--- src/rtl/main_store_pkg.sv ---
// main_store_pkg
// Shared definitions for the main store serial units (read unit now, write
// unit later): beat FSM state encoding, default geometry, beat length and
// the width of the bit-slot / flyback index.
package main_store_pkg;

  typedef enum logic [1:0] {
    ST_IDLE    = 2'd0,
    ST_FETCH   = 2'd1,
    ST_SHIFT   = 2'd2,
    ST_FLYBACK = 2'd3
  } mru_state_e;

  localparam int MRU_INSTR_BITS   = 20;
  localparam int MRU_FLYBACK_TIME = 4;
  localparam int MRU_ADDR_BITS    = 5;

  // One beat: 1 fetch cycle + INSTR_BITS data slots + (FLYBACK_TIME-1) flyback.
  localparam int BEAT_LEN = MRU_INSTR_BITS + MRU_FLYBACK_TIME;
  localparam int IDX_W    = $clog2(BEAT_LEN) + 1;

  // Index width for a non-default geometry.
  function automatic int beat_idx_w(input int n, input int f);
    return $clog2(n + f) + 1;
  endfunction

endpackage

--- src/rtl/main_store_beat_counter.sv ---
// main_store_beat_counter
// Bit-slot index and flyback cycle counter for one serial beat.
// Ports:
//   clk_i          clock, rising edge
//   rst_ni         asynchronous active-low reset
//   state_i        current beat FSM state (main_store_pkg::mru_state_e encoding)
//   bit_sel_o      bit slot being sent this SHIFT cycle
//   idx_last_o     current SHIFT cycle sends the last bit (INSTR_BITS-1)
//   fly_last_o     current FLYBACK cycle is the last one
//   fly_last_nxt_o the next cycle would be the last FLYBACK cycle, if in FLYBACK
module main_store_beat_counter
  import main_store_pkg::*;
#(
  parameter int INSTR_BITS   = MRU_INSTR_BITS,
  parameter int FLYBACK_TIME = MRU_FLYBACK_TIME
) (
  input  logic                          clk_i,
  input  logic                          rst_ni,
  input  logic [1:0]                    state_i,
  output logic [$clog2(INSTR_BITS)-1:0] bit_sel_o,
  output logic                          idx_last_o,
  output logic                          fly_last_o,
  output logic                          fly_last_nxt_o
);

  localparam int CNT_W = beat_idx_w(INSTR_BITS, FLYBACK_TIME);
  localparam int BIT_W = $clog2(INSTR_BITS);
  localparam logic [CNT_W-1:0] IDX_LAST = CNT_W'(INSTR_BITS - 1);
  localparam logic [CNT_W-1:0] FLY_LAST = CNT_W'(FLYBACK_TIME - 2);

  logic [CNT_W-1:0] idx_q, idx_d;
  logic [CNT_W-1:0] fly_q, fly_d;

  always_comb begin
    idx_d = idx_q;
    fly_d = fly_q;
    case (state_i)
      ST_FETCH: idx_d = '0;             // index only wraps on entry to SHIFT
      ST_SHIFT: begin
        idx_d = idx_q + 1'b1;
        fly_d = '0;                     // first FLYBACK cycle counts as 0
      end
      ST_FLYBACK: begin
        if (fly_q != FLY_LAST) begin
          fly_d = fly_q + 1'b1;
        end
      end
      default: ;
    endcase
  end

  always_ff @(posedge clk_i or negedge rst_ni) begin
    if (!rst_ni) begin
      idx_q <= '0;
      fly_q <= '0;
    end else begin
      idx_q <= idx_d;
      fly_q <= fly_d;
    end
  end

  assign bit_sel_o      = idx_q[BIT_W-1:0];
  assign idx_last_o     = (idx_q == IDX_LAST);
  assign fly_last_o     = (fly_q == FLY_LAST);
  assign fly_last_nxt_o = (fly_d == FLY_LAST);

endmodule

--- src/rtl/main_store_read_unit.sv ---
// main_store_read_unit
// Fetches one addressed main store line and shifts it out LSB-first on the
// serial bus feeding the accumulator. A beat is INSTR_BITS+FLYBACK_TIME
// cycles: 1 fetch, INSTR_BITS data slots, FLYBACK_TIME-1 flyback, so bit i
// lands in the same slot the accumulator counters use for bit i.
// Ports:
//   w_CLK          clock, rising edge
//   w_RST_N        asynchronous active-low reset
//   w_XTB          beat-start strobe
//   w_READ_EN      beat starts only if high together with w_XTB
//   b_LINE_ADDR    line to read, sampled when a beat is accepted
//   b_STORE_DATA   store word at b_STORE_ADDR (combinational store read)
//   b_STORE_ADDR   registered line address to the store
//   w_M_DATA_OUT   serial data bit
//   w_M_DATA_VALID high while w_M_DATA_OUT carries a data bit
//   w_BEAT_DONE    one-cycle pulse during the last flyback cycle
// Configuration:
//   MRU_LINE_LATCH_EN  defined: the line is snapshotted when the fetch
//                      completes and shifted from the snapshot, so store
//                      writes during the beat do not affect it. Undefined:
//                      each bit is read live from b_STORE_DATA.
module main_store_read_unit
  import main_store_pkg::*;
#(
  parameter int INSTR_BITS   = MRU_INSTR_BITS,
  parameter int FLYBACK_TIME = MRU_FLYBACK_TIME,
  parameter int ADDR_BITS    = MRU_ADDR_BITS
) (
  input  logic                  w_CLK,
  input  logic                  w_RST_N,
  input  logic                  w_XTB,
  input  logic                  w_READ_EN,
  input  logic [ADDR_BITS-1:0]  b_LINE_ADDR,
  input  logic [INSTR_BITS-1:0] b_STORE_DATA,
  output logic [ADDR_BITS-1:0]  b_STORE_ADDR,
  output logic                  w_M_DATA_OUT,
  output logic                  w_M_DATA_VALID,
  output logic                  w_BEAT_DONE
);

  localparam int BIT_W = $clog2(INSTR_BITS);

  mru_state_e           state_q, state_d;
  logic [ADDR_BITS-1:0] addr_q, addr_d;
  logic                 data_q, data_d;
  logic                 vld_q, vld_d;
  logic                 done_q, done_d;

  logic [BIT_W-1:0]     bit_sel;
  logic                 idx_last;
  logic                 fly_last;
  logic                 fly_last_nxt;
  logic                 cur_bit;
  logic                 accept;

  main_store_beat_counter #(
    .INSTR_BITS   (INSTR_BITS),
    .FLYBACK_TIME (FLYBACK_TIME)
  ) u_beat_counter (
    .clk_i          (w_CLK),
    .rst_ni         (w_RST_N),
    .state_i        (state_q),
    .bit_sel_o      (bit_sel),
    .idx_last_o     (idx_last),
    .fly_last_o     (fly_last),
    .fly_last_nxt_o (fly_last_nxt)
  );

  assign accept = w_XTB & w_READ_EN;

`ifdef MRU_LINE_LATCH_EN
  logic [INSTR_BITS-1:0] snap_q, snap_d;
  logic                  unused_bit_sel;

  assign unused_bit_sel = ^bit_sel;

  always_comb begin
    snap_d = snap_q;
    if (state_q == ST_FETCH) begin
      snap_d = b_STORE_DATA;            // store address is already stable here
    end else if (state_q == ST_SHIFT) begin
      snap_d = snap_q >> 1;
    end
  end

  always_ff @(posedge w_CLK or negedge w_RST_N) begin
    if (!w_RST_N) begin
      snap_q <= '0;
    end else begin
      snap_q <= snap_d;
    end
  end

  assign cur_bit = snap_q[0];
`else
  assign cur_bit = b_STORE_DATA[bit_sel];
`endif

  always_comb begin
    state_d = state_q;
    addr_d  = addr_q;
    data_d  = 1'b0;
    vld_d   = 1'b0;
    case (state_q)
      ST_IDLE: begin
        if (accept) begin
          state_d = ST_FETCH;
          addr_d  = b_LINE_ADDR;
        end
      end
      ST_FETCH: state_d = ST_SHIFT;
      ST_SHIFT: begin
        data_d = cur_bit;
        vld_d  = 1'b1;
        if (idx_last) begin
          state_d = ST_FLYBACK;
        end
      end
      ST_FLYBACK: begin
        // Last flyback cycle doubles as the accept slot for the next beat,
        // giving back-to-back beats with no gap.
        if (fly_last) begin
          if (accept) begin
            state_d = ST_FETCH;
            addr_d  = b_LINE_ADDR;
          end else begin
            state_d = ST_IDLE;
          end
        end
      end
      default: state_d = ST_IDLE;
    endcase
    done_d = (state_d == ST_FLYBACK) && fly_last_nxt;
  end

  always_ff @(posedge w_CLK or negedge w_RST_N) begin
    if (!w_RST_N) begin
      state_q <= ST_IDLE;
      addr_q  <= '0;
      data_q  <= 1'b0;
      vld_q   <= 1'b0;
      done_q  <= 1'b0;
    end else begin
      state_q <= state_d;
      addr_q  <= addr_d;
      data_q  <= data_d;
      vld_q   <= vld_d;
      done_q  <= done_d;
    end
  end

  assign b_STORE_ADDR   = addr_q;
  assign w_M_DATA_OUT   = data_q;
  assign w_M_DATA_VALID = vld_q;
  assign w_BEAT_DONE    = done_q;

endmodule

--- config.mk ---
export PLATFORM = ihp-sg13g2
export DESIGN_NAME = main_store_read_unit
export DESIGN_NICKNAME = d
export VERILOG_FILES = /design/src/rtl/main_store_pkg.sv /design/src/rtl/main_store_beat_counter.sv /design/src/rtl/main_store_read_unit.sv
export SDC_FILE = /design/constraint.sdc
export NUM_CORES = 1
export LEC_CHECK = 0
export BUFFER_PORTS_ARGS = -buffer_cell sg13g2_buf_2
export CAP_MARGIN = 5
export CORE_AREA = 20 20 94 97
export CTS_CLUSTER_SIZE = 8
export DETAILED_ROUTE_END_ITERATION = 12
export DIE_AREA = 0 0 114 117
export GPL_ROUTABILITY_DRIVEN = 0
export PLACE_DENSITY_LB_ADDON = 0.3
export RECOVER_POWER = 100
export REMOVE_ABC_BUFFERS = 1
export SLEW_MARGIN = 25
export SYNTH_ARGS = -nofsm -noshare
export SYNTH_HDL_FRONTEND = slang
export SYNTH_HIERARCHICAL = 1
export SYNTH_SLANG_ARGS = --single-unit
--- constraint.sdc ---
create_clock -name w_CLK -period 1.6 [get_ports w_CLK]
set_input_delay 0.32 -clock w_CLK [delete_from_list [all_inputs] [get_ports w_CLK]]
set_output_delay 0.32 -clock w_CLK [all_outputs]
set_load 0.02 [all_outputs]
# == Yosys cells after proc, flatten, opt, wreduce, memory -nomap -nowiden ==
# Cells that the tools add are included.
# Widths: inputs -> output; s select.
# classes
n_reduce_logical,5
n_lt_le_gt_ge,1
eq_ne,9
n_mux,15
n_bitwise,1
addsub,2
# op_table
op,n
$pmux 6 s2,2
$add 6x1->6 const B,2
$eq 6x2->1 const B,2
$mux 5,2
$pmux 5 s2,1
$pmux 2 s4,1
$eq 2x2->1 const B,3
$eq 6x5->1 const B,1
$lt 5x6->1 const B,1
$mux 2,3
$mux 6,1
$ne 6x2->1 const B,1
$bmux 1 s5,1
$mux 1,4
$reduce_bool 2->1,2
$eq 2x1->1 const B,1
$logic_not 2->1,1
$ne 2x2->1 const B,1
$reduce_and 2->1,1
$and 1x1->1,1
$logic_and 1x1->1,1
# totals
input_bits,29
regBits,22
output_inout_bits,8
elab_cells,40

# == Longest topological paths before layout ==
# Gate-level depths: netlist of run 1.
# depth
depth_word,6
depth_mapped,6
depth_no_buf,6

# == Modules after synthesis ==
# Netlist of run 1, hierarchy kept.
# modules_own_cells
module,n_inst,seq_area_each_um2,area_each_um2,cells_per_inst
main_store_beat_counter,1,587.9,1319.0,93
main_store_read_unit,1,489.9,1046.9,49

# == Worst setup path after synthesis of run 1 ==
# Ideal clock, no wire load.
# synth_path
path_type,flip-flop to flip-flop
from,register u_beat_counter.fly_q[4]
to,"register addr_q[0], in the netlist b_STORE_ADDR[0]"
t_required_ns,1.478
stages_incl_launch_ff,7
period_less_slack_ns,1.088
slack_ns,0.512
path_buffers,0
setup_ns,0.122
t_arrival_ns,0.966
cell_sequence,dfrbpq_1 > nor3_2 > and4_1 > and2_1 > a21oi_2 > nor2_2 > mux2_1
# synth_via
elab_chain_cells,3
# synth_lines
element,line,rtl
from (decl),main_store_beat_counter.sv:32,"logic [CNT_W-1:0] fly_q, fly_d;"
from (signal assigned),main_store_beat_counter.sv:58,fly_q <= fly_d;
$eq 6x2->1,main_store_beat_counter.sv:64,assign fly_last_o = (fly_q == FLY_LAST);
via fly_last,main_store_read_unit.sv:51,logic fly_last;
$ne 2x2->1 (no source line),n/a,
$reduce_and 2->1 (no source line),n/a,
to (signal assigned),main_store_read_unit.sv:145,addr_q <= addr_d;
to (decl),main_store_read_unit.sv:44,"logic [ADDR_BITS-1:0] addr_q, addr_d;"
# The timed path passes the listed nets, and every way through them passes these cells.
# A chain may end at the register's enable or synchronous reset.

# == Worst setup path after layout of run 1 ==
# layout_path
from,register u_beat_counter.fly_q[4]
to,"register addr_q[4], in the netlist b_STORE_ADDR[4]"
# Same word-level chain as after synthesis.

==> run_results.csv, run 1 <==
group,metric,value,unit
place,port_buffers,36,
pwr,cellLeakagePower,171.0,nW
clock_network,post-cts-setup-buffers,0,
critical_path,cp_cell_sequence,"nor3_1, and4_1, and2_1, a21oi_1, nor2_2, mux2_1",
critical_path,cp_data_required_time,1670,ps
detailed_routing,maxUsedRoutingLayer,"Metal4",
critical_path,worstReg2RegStart,"u_beat_counter/fly_q[4]$_DFF_PN0_",
sta,timing.slew.headroom,90.32,%
sta,fanout_violations,0,
run,maxCapViolations,0,
pwr,seq_power_share,51.9,%
detailed_routing,1st_pass_router_iterations,4,
clock_network,worst_skew_pair.late_latency,190,ps
clock_network,cts-resized-gates,0,
pwr,switching_fraction_of_total_power,31.05,%
floorplanning,design.die.area,13340,sq um
pwr,relative_contribution_of_combinational_cells_to_total_power,37.2,%
synth,synth.top_cell.area_share,45.55,%
detailed_routing,dr_total_vias,1170,
detailed_routing,routed_wirelength,4592,microns
sta,clock-skew-final,6.477,ps
detailed_routing,dr.first_iter.drc_count,91,
floorplanning,die_y,117,microns
place,dp_hpwl,3737,microns
synth,synth_area_per_cell,16.66,sq um
floorplanning,tap-cell-count,0,
sta,layout_setup_ws,305.7,ps
pwr,p_int,0.001526,W
sta,tightestPinTransition,242.6,ps
floorplanning,floorplan.initialDensity,44.86,%
synth,cell_accounting_for_the_most_synthesized_area,"dfrbpq_1",
floorplanning,die_x,114,microns
pwr,fraction_of_power_consumed_by_the_clock_network,10.8,%
synth,postSynthCellCount,142,
clock_network,cts.sinks,22,
detailed_routing,routed-wl-metal4,204,microns
clock_network,cts-buffers-inserted,5,
clock_network,cts_tree,"done",
global_routing,gr-total-overflow,0,
clock_network,number_of_hold_buffers_added_after_cts,0,
pwr,total_power,0.002214,W
sta,clock_period_minus_worst_slack,1294,ps
status,status,"finished clean",
floorplanning,ios,37,
critical_path,critPathSlowestCell,"and4_1",
global_routing,grt_use_total,4.991,%
finish,most-common-layout-cells,"27 x buf_2, 22 x dfrbpq_1, 21 x buf_1",
finish,final_layout_size_suffix_gt1_share,18.18,%
global_routing,grt_max_degree,9,
pwr,vdd_drop_max,0.009150,V
pwr,powerDensity,812.2,nW/um^2
synth,yosys.cell_types.count,28,
synth,synth-seq-cells,22,
sta,finalHoldViolCount,0,
synth,ys.warnings.count,4,
floorplanning,floorplan.rows,19,
finish,most_common_library_cell_in_the_layout_ignoring_fill_and_taps,"buf_2",
finish,antennaDiodeCount,0,
finish,num-nets-final,216,
detailed_routing,detail_route.vias_per_cell,6.257,
critical_path,critPathKind,"register to register",
sta,grt_setup_unrepaired,"no",
global_routing,antenna_found_initial,0,
min_path,hold_path_class,"register to register",
critical_path,worstSetupStartpoint,"u_beat_counter/fly_q[4]$_DFF_PN0_",
finish,area_delta_synth_final,15.18,%
global_routing,grt_pass1_vias,1178,
synth,cells_taking_the_most_area_after_synthesis,"dfrbpq_1 46%, mux4_1 6.4%, mux2_1 5.4%",
sta,final_setup_violation_count,0,
detailed_routing,wl_on_metal2,2769,microns
synth,syn-cell-area,2366,sq um
min_path,hold_path_startpoint,"u_beat_counter/idx_q[5]$_DFFE_PN0P_",
critical_path,worst-endpoint-arrival,1360,ps
critical_path,endpoint_kind,"register",
floorplanning,core_region_area,5274,sq um
critical_path,setup.worst_path.start_class,"register",
detailed_routing,routed_wire_length_per_instance,24.56,microns
sta,timing.final.crit_share,80.89,%
synth,seq_area_frac_synth,45.55,%
clock_network,clock_tree.root_cell,"buf_4",
sta,totalNegativeSetupSlack,0,ps
sta,pins_over_slew_limit,0,
place,place_worst_setup_slack,411.4,ps
detailed_routing,antenna_violating_nets_post_route,0,
sta,maxClockFrequency,0.7726,GHz
critical_path,critPathMaxFanout,5,
clock_network,worst_setup_hold_path_clk_slew,40,ps
clock_network,htreeDepth,2,
global_routing,grt_pass1_wl,7358,microns
critical_path,critical_path.max_stage_delay,220,ps
detailed_routing,metal3_wirelength,1618,microns
clock_network,max-clock-path-buffers,2,
detailed_routing,remaining_drc_errors,0,
pwr,power.net_switching,0.0006873,W
layer usage:
layer,up-vias,global-route usage (%)
Metal5,-,0
Metal4,0,0.03504
Metal3,39,6.493
Metal2,516,14.26
Metal1,615,-
cells in the mapped netlist, drive strengths merged:
cell type and number:
mux4 4, nor2 8, nand4 4, mux2 7
a21oi 8, and4 2, a22oi 1, or2 2
o21ai 12, dfrbpq 22, or3 2, and2 3
buf 10, inv 10, nor4 1, a21o 4
nor3 11, nand2 13, a221oi 1, and3 2
nand2b 6, nand3 9
final cells by class:
type | count | area [sq um]
clock buffer | 5 | 72.58
clock inverter | 2 | 10.89
fill | 311 | 2549
inverter | 10 | 54.43
multi-input combinational | 100 | 1112
sequential | 22 | 1078
timing repair buffer | 48 | 397.4
flip-flops by register name, summed over array words and instances, names as in the netlist:
| name | cells |
|---|---|
| state_q | 2 |
| w_M_DATA_VALID | 1 |
| w_M_DATA_OUT | 1 |
| w_BEAT_DONE | 1 |
| b_STORE_ADDR | 5 |
| u_beat_counter/idx_q | 6 |
| u_beat_counter/fly_q | 6 |
logic make-up (layout without fill, tap and decap cells):
group                  Yosys count  count (layout)  share of synthesized area (%)
and+or+nand+nor                 63              63                          24.62
AOI/OAI and AO/OA               26              26                          11.12
DFF                             22              22                          45.55
buffers and inverters           20              65                          6.902
muxes                           11              11                          11.81
power groups by stage:
| stage | combinational (W) | clock, W | sequential [W] |
|---|---|---|---|
| after CTS | 0.000849 | 0.000254 | 0.00115 |
| final | 0.000824 | 0.000240 | 0.00115 |
| after global placement | 0.000807 | 0 | 0.00115 |
| after floorplan | 0.000473 | 0 | 0.00124 |
| after global routing | 0.000907 | 0.000275 | 0.00117 |
| after detailed placement | 0.000846 | 0 | 0.00116 |
worst paths after layout:
path | depth (start not counted) | slack, ps | endpoint
hold / removal | 2 | 320 | u_beat_counter/idx_q[5]$_DFFE_PN0P_
hold reg to reg | 2 | 320 | u_beat_counter/idx_q[5]$_DFFE_PN0P_
setup / recovery | 6 | 310 | b_STORE_ADDR[4]$_DFFE_PN0P_
max in group asynchronous | 3 | 780 | b_STORE_ADDR[3]$_DFFE_PN0P_
min in group asynchronous | 1 | 400 | u_beat_counter/idx_q[1]$_DFFE_PN0P_
setup reg to reg | 6 | 310 | b_STORE_ADDR[4]$_DFFE_PN0P_
per-stage QoR:
| stage | instances | hold WS (ps) | cell area (sq um) | util [%] |
|---|---|---|---|---|
| after CTS | 187 | 315.2 | 2756 | 52.25 |
| final | 187 | 318.8 | 2725 | 51.67 |
| after global routing | 187 | 316.3 | 2725 | 51.67 |
| after detailed placement | 180 | 312.2 | 2673 | 50.67 |
| after global placement | 180 | 300.3 | 2673 | 50.67 |
| after floorplan | 132 | 286.4 | 2257 | - |
worst max-delay path: cells and delay by family (launching register included):
kind,cells,cell delay [ps]
DFF,1,210
muxes,1,200
and+or+nand+nor,4,650
AOI/OAI and AO/OA,1,110
No activity file was read; power rests on OpenSTA's default activity.
==> inputs of run 2 (changes only) <==
clock period = 1.1 ns   (was 1.6 ns; I/O delays follow)
==> run 2 against run 1 <==
Effect of this change:
- sequential share of layout area fell by 2.1 points
- power is 50% higher
- routed wire length grew 1.4%
- critical path type unchanged
- first-iteration DRC count up 65%
- hold slack got worse by 99 ps
- sequential cell count unchanged
- maximum frequency is 18% higher
- clock power grew 47%
- clock skew grew 0.89 ps
- critical path depth stayed put
==> run_results.csv, run 2 (same netlist as run 1, synthesis figures left out) <==
group,metric,value,unit
status,status,"finished clean",
floorplanning,core_region_area,5274,sq um
clock_network,max-clock-path-buffers,2,
detailed_routing,remaining_drc_errors,0,
finish,final_layout_size_suffix_gt1_share,20.10,%
finish,antennaDiodeCount,0,
floorplanning,tap-cell-count,0,
sta,fanout_violations,0,
finish,num-nets-final,233,
global_routing,grt_pass1_vias,1135,
sta,maxClockFrequency,0.9151,GHz
sta,final.hold.worst_slack,219.3,ps
global_routing,gr-total-overflow,0,
clock_network,cts-buffers-inserted,5,
detailed_routing,maxUsedRoutingLayer,"Metal4",
run,maxCapViolations,0,
sta,clock_period_minus_worst_slack,1093,ps
critical_path,setup.worst_path.start_class,"register",
detailed_routing,dr_total_vias,1216,
clock_network,worst_skew_pair.late_latency,190,ps
sta,timing.final.crit_share,99.35,%
global_routing,grt_use_total,5.138,%
sta,totalNegativeSetupSlack,0,ps
place,dp_hpwl,3807,microns
pwr,total_power,0.003330,W
sta,clock-skew-final,7.371,ps
pwr,cellLeakagePower,164.1,nW
global_routing,grt_max_degree,9,
critical_path,cp_data_required_time,1170,ps
detailed_routing,wl_on_metal2,2834,microns
clock_network,cts_tree,"done",
finish,area_delta_synth_final,21.93,%
sta,timing.slew.headroom,91.21,%
detailed_routing,antenna_violating_nets_post_route,0,
clock_network,worst_setup_hold_path_clk_slew,50,ps
floorplanning,design.die.area,13340,sq um
sta,tightestPinTransition,220.5,ps
detailed_routing,routed_wire_length_per_instance,22.82,microns
min_path,hold_path_class,"input port to register",
detailed_routing,detail_route.vias_per_cell,5.961,
critical_path,worst-endpoint-arrival,1160,ps
clock_network,number_of_hold_buffers_added_after_cts,0,
finish,most_common_library_cell_in_the_layout_ignoring_fill_and_taps,"buf_1",
floorplanning,die_x,114,microns
floorplanning,ios,37,
sta,grt_setup_unrepaired,"yes",
sta,finalHoldViolCount,0,
detailed_routing,routed_wirelength,4655,microns
finish,most-common-layout-cells,"35 x buf_1, 29 x buf_2, 21 x dfrbpq_1",
place,port_buffers,36,
detailed_routing,1st_pass_router_iterations,4,
critical_path,critPathMaxFanout,5,
detailed_routing,metal3_wirelength,1626,microns
critical_path,endpoint_kind,"register",
pwr,vdd_drop_max,0.005678,V
detailed_routing,routed-wl-metal4,194,microns
global_routing,antenna_found_initial,0,
floorplanning,die_y,117,microns
floorplanning,floorplan.rows,19,
detailed_routing,dr.first_iter.drc_count,150,
sta,pins_over_slew_limit,0,
sta,final_setup_violation_count,0,
floorplanning,floorplan.initialDensity,44.86,%
global_routing,grt_pass1_wl,7509,microns
clock_network,htreeDepth,2,
pwr,powerDensity,1154,nW/um^2
critical_path,critPathKind,"register to register",
clock_network,cts.sinks,22,
clock_network,clock_tree.root_cell,"buf_4",
-- run 2: cell types whose count changed in the layout (fill, tap and decap cells not counted), sizes merged --
| cell | delta |
|---|---|
| buf | +17 |
-- run 2: metrics by stage --
step           utilization, %  instances  cell area, sq um  worst slack, ps
2_1_floorplan               -        132              2257            2.443
3_3_place_gp            52.36        190              2762            10.93
3_5_place_dp            52.36        190              2762           -35.69
4_1_cts                 54.63        202              2881           -8.414
5_1_grt                 54.70        204              2885           -56.44
6_report                54.70        204              2885            7.175
-- run 2: report_power, final --
| part | switching, W | internal (W) |
|---|---|---|
| combinational | 0.000689 | 0.000645 |
| clock | 0.000179 | 0.000173 |
| sequential | 0.000151 | 0.00149 |
| total | 0.00102 | 0.00231 |
-- run 2: what timing repair did --
item	CTS	global route
pin swaps	4	4
setup endpoints to repair	5	8
gates resized for setup	0	2
setup buffers	5	3
-- run 2: cell type report --
type / count / area (sq um)
clock buffer: 5 / 72.58
multi-input combinational: 100 / 1127
fill: 302 / 2390
sequential: 22 / 1080
inverter: 10 / 54.43
timing repair buffer: 65 / 540.7
clock inverter: 2 / 10.89
-- run 2: path summary, 6_finish.rpt --
path | start | to | slack, ps | cells past startpoint
hold reg to reg | b_STORE_ADDR[2]$_DFFE_PN0P_ | b_STORE_ADDR[2]$_DFFE_PN0P_ | 320 | 1
hold / removal | b_LINE_ADDR[0] | b_STORE_ADDR[0]$_DFFE_PN0P_ | 220 | 2
setup / recovery | u_beat_counter/fly_q[5]$_DFF_PN0_ | b_STORE_ADDR[3]$_DFFE_PN0P_ | 7 | 6
setup reg to reg | u_beat_counter/fly_q[5]$_DFF_PN0_ | b_STORE_ADDR[3]$_DFFE_PN0P_ | 7 | 6
min in group asynchronous | w_RST_N | u_beat_counter/idx_q[1]$_DFFE_PN0P_ | 260 | 1
max in group asynchronous | w_RST_N | b_STORE_ADDR[3]$_DFFE_PN0P_ | 550 | 2
-- run 2: worst max-delay path, stage by stage (launching register included) --
cell and delay, ps:
dfrbpq_1 190, nor3_2 110, and4_1 160, and2_2 120, a21oi_2 60, nor2_2 140, mux2_1 190
-- run 2: per-layer routing --
layer,track usage (%),vias to the layer above
Metal2,14.65,528
Metal5,0,-
Metal4,0,0
Metal1,-,648
Metal3,6.743,40
==> inputs of run 3 (changes only) <==
SETUP_SLACK_MARGIN = 0.3   (was unset)
SLEW_MARGIN = 0   (was 25)
==> run 3 against run 2 <==
Effect of this change:
- the flow now finishes with violations (negative setup slack)
- hold slack gained 1.8 ps
- global-route usage grew 0.47 points
- setup slack lost 17 ps
- count of clock-buffer cells in the layout is the same
- sequential power is essentially flat
- via count grew 9.0%
- clock power grew 1%
- largest power group is now combinational cells
==> run_results.csv, run 3 (same netlist as run 1, synthesis figures left out) <==
group,metric,value,unit
sta,tightestPinTransition,221.8,ps
critical_path,endpoint_kind,"register",
global_routing,gr-total-overflow,0,
global_routing,metal3_usage,7.270,%
floorplanning,ios,37,
detailed_routing,routed_wire_length_per_instance,23.93,microns
floorplanning,die_x,114,microns
sta,clock-skew-final,7.937,ps
critical_path,critPathKind,"register to register",
detailed_routing,dr.first_iter.drc_count,126,
min_path,hold_path_class,"input port to register",
place,place_worst_setup_slack,-35.69,ps
finish,antennaDiodeCount,0,
detailed_routing,routed_wirelength,5289,microns
sta,maxClockFrequency,0.9012,GHz
global_routing,grt_use_total,5.605,%
critical_path,worst-endpoint-arrival,1180,ps
clock_network,cts_tree,"done",
finish,final_layout_size_suffix_gt1_share,35.75,%
detailed_routing,detail_route.vias_per_cell,6.000,
global_routing,grt_pass1_wl,8200,microns
global_routing,globalRoute.busiestLayer,"Metal2",
global_routing,metal2_usage,16.08,%
finish,most-common-layout-cells,"39 x buf_1, 36 x buf_2, 13 x dfrbpq_1",
sta,timing.slew.headroom,91.15,%
sta,final_setup_violation_count,5,
pwr,vdd_drop_max,0.007982,V
floorplanning,floorplan.initialDensity,44.86,%
pwr,powerDensity,1186,nW/um^2
critical_path,setup.worst_path.start_class,"register",
finish,most_common_library_cell_in_the_layout_ignoring_fill_and_taps,"buf_1",
sta,finalHoldViolCount,0,
floorplanning,core_region_area,5274,sq um
clock_network,clock_tree.root_cell,"buf_4",
global_routing,grt_max_degree,9,
clock_network,htreeDepth,2,
place,port_buffers,36,
finish,area_delta_synth_final,38.42,%
status,status,"finished, violations left",
pwr,cellLeakagePower,149.4,nW
floorplanning,floorplan.rows,19,
place,dp_hpwl,3807,microns
status,violations_in_the_final_reports,"negative setup slack",
floorplanning,design.die.area,13340,sq um
critical_path,reg2reg_slack,-10,ps
place,placedInstanceArea,2762,sq um
clock_network,cts.sinks,22,
clock_network,number_of_hold_buffers_added_after_cts,0,
critical_path,critPathMaxFanout,5,
sta,clock_period_minus_worst_slack,1110,ps
finish,nFillCells,272,
critical_path,cp_data_required_time,1170,ps
sta,fanout_violations,0,
detailed_routing,antenna_violating_nets_post_route,0,
global_routing,grt_pass1_vias,1237,
floorplanning,tap-cell-count,0,
sta,pins_over_slew_limit,0,
sta,timing.final.crit_share,100.9,%
sta,grt_setup_unrepaired,"yes",
clock_network,worst_setup_hold_path_clk_slew,50,ps
clock_network,worst_skew_pair.late_latency,190,ps
finish,layout.cell_area.non_filler,3275,sq um
detailed_routing,1st_pass_router_iterations,4,
floorplanning,die_y,117,microns
finish,num-nets-final,250,
global_routing,grt.metal4_usage,0,%
global_routing,antenna_found_initial,0,
detailed_routing,remaining_drc_errors,0,
run,maxCapViolations,0,
sta,totalNegativeSetupSlack,-28.48,ps
detailed_routing,dr_total_vias,1326,
clock_network,max-clock-path-buffers,2,
clock_network,cts-buffers-inserted,5,
sta,layout_setup_ws,-9.602,ps
[run 3: changes by cell type in the layout (fill, tap and decap cells not counted), moves of 5 or more]
cell      delta
dfrbpq_1     -8
nor3_2       +5
dfrbpq_2     +8
buf_2        +7
nor3_1       -5
[run 3: final timing paths]
kind / from / endpoint / cells past startpoint
worst max register to register: u_beat_counter/fly_q[4]$_DFF_PN0_ / b_STORE_ADDR[2]$_DFFE_PN0P_ / 6
max in group asynchronous: w_RST_N / w_M_DATA_OUT$_DFF_PN0_ / 2
worst min register to register: b_STORE_ADDR[2]$_DFFE_PN0P_ / b_STORE_ADDR[2]$_DFFE_PN0P_ / 1
worst max-delay path: u_beat_counter/fly_q[4]$_DFF_PN0_ / b_STORE_ADDR[2]$_DFFE_PN0P_ / 6
min in group asynchronous: w_RST_N / u_beat_counter/idx_q[1]$_DFFE_PN0P_ / 1
worst min-delay path: b_LINE_ADDR[0] / b_STORE_ADDR[0]$_DFFE_PN0P_ / 2
[run 3: cell type report]
class | count | area, sq um | area share [%]
multi-input cells | 100 | 1205 | 36.79
flip-flops and latches | 22 | 1094 | 33.41
repair buffers | 82 | 818.3 | 24.99
inverters | 10 | 74.39 | 2.271
clock buffers | 5 | 72.58 | 2.216
clock inverters | 2 | 10.89 | 0.3324
[run 3: stage by stage]
step	hold slack (ps)	util (%)	power (W)	instances
2_1_floorplan	286.4	-	0.002498	132
3_3_place_gp	298.4	52.36	0.002922	190
3_5_place_dp	309.9	52.36	0.002981	190
4_1_cts	214.3	58.55	0.003594	215
5_1_grt	201.3	62.09	0.004093	221
6_report	221.2	62.09	0.003886	221
[run 3: timing repair]
| action | 4_1_cts | 5_1_grt |
|---|---|---|
| gates resized for setup | 27 | 33 |
| pin swaps | 10 | 13 |
| endpoints found under the setup margin | 19 | 19 |
| setup buffers | 18 | 6 |
[run 3: critical path, cell delays in order, from the launching register on]
cell      delay, ps
dfrbpq_1        190
nor3_2          100
and4_1          160
and2_2          110
a21oi_2          70
nor2_2          150
mux2_1          200
[run 3: per-layer routing]
metal / routed length [microns] / vias to the layer above
Metal2: 3217 / 595
Metal1: - / 683
Metal3: 1824 / 48
Metal5: 0 / -
Metal4: 247 / 0
[run 3: where the power goes]
group | internal, W | switching (W)
clock network | 0.000173 | 0.000184
logic | 0.000995 | 0.000860
registers | 0.00151 | 0.000160
total | 0.00268 | 0.00120
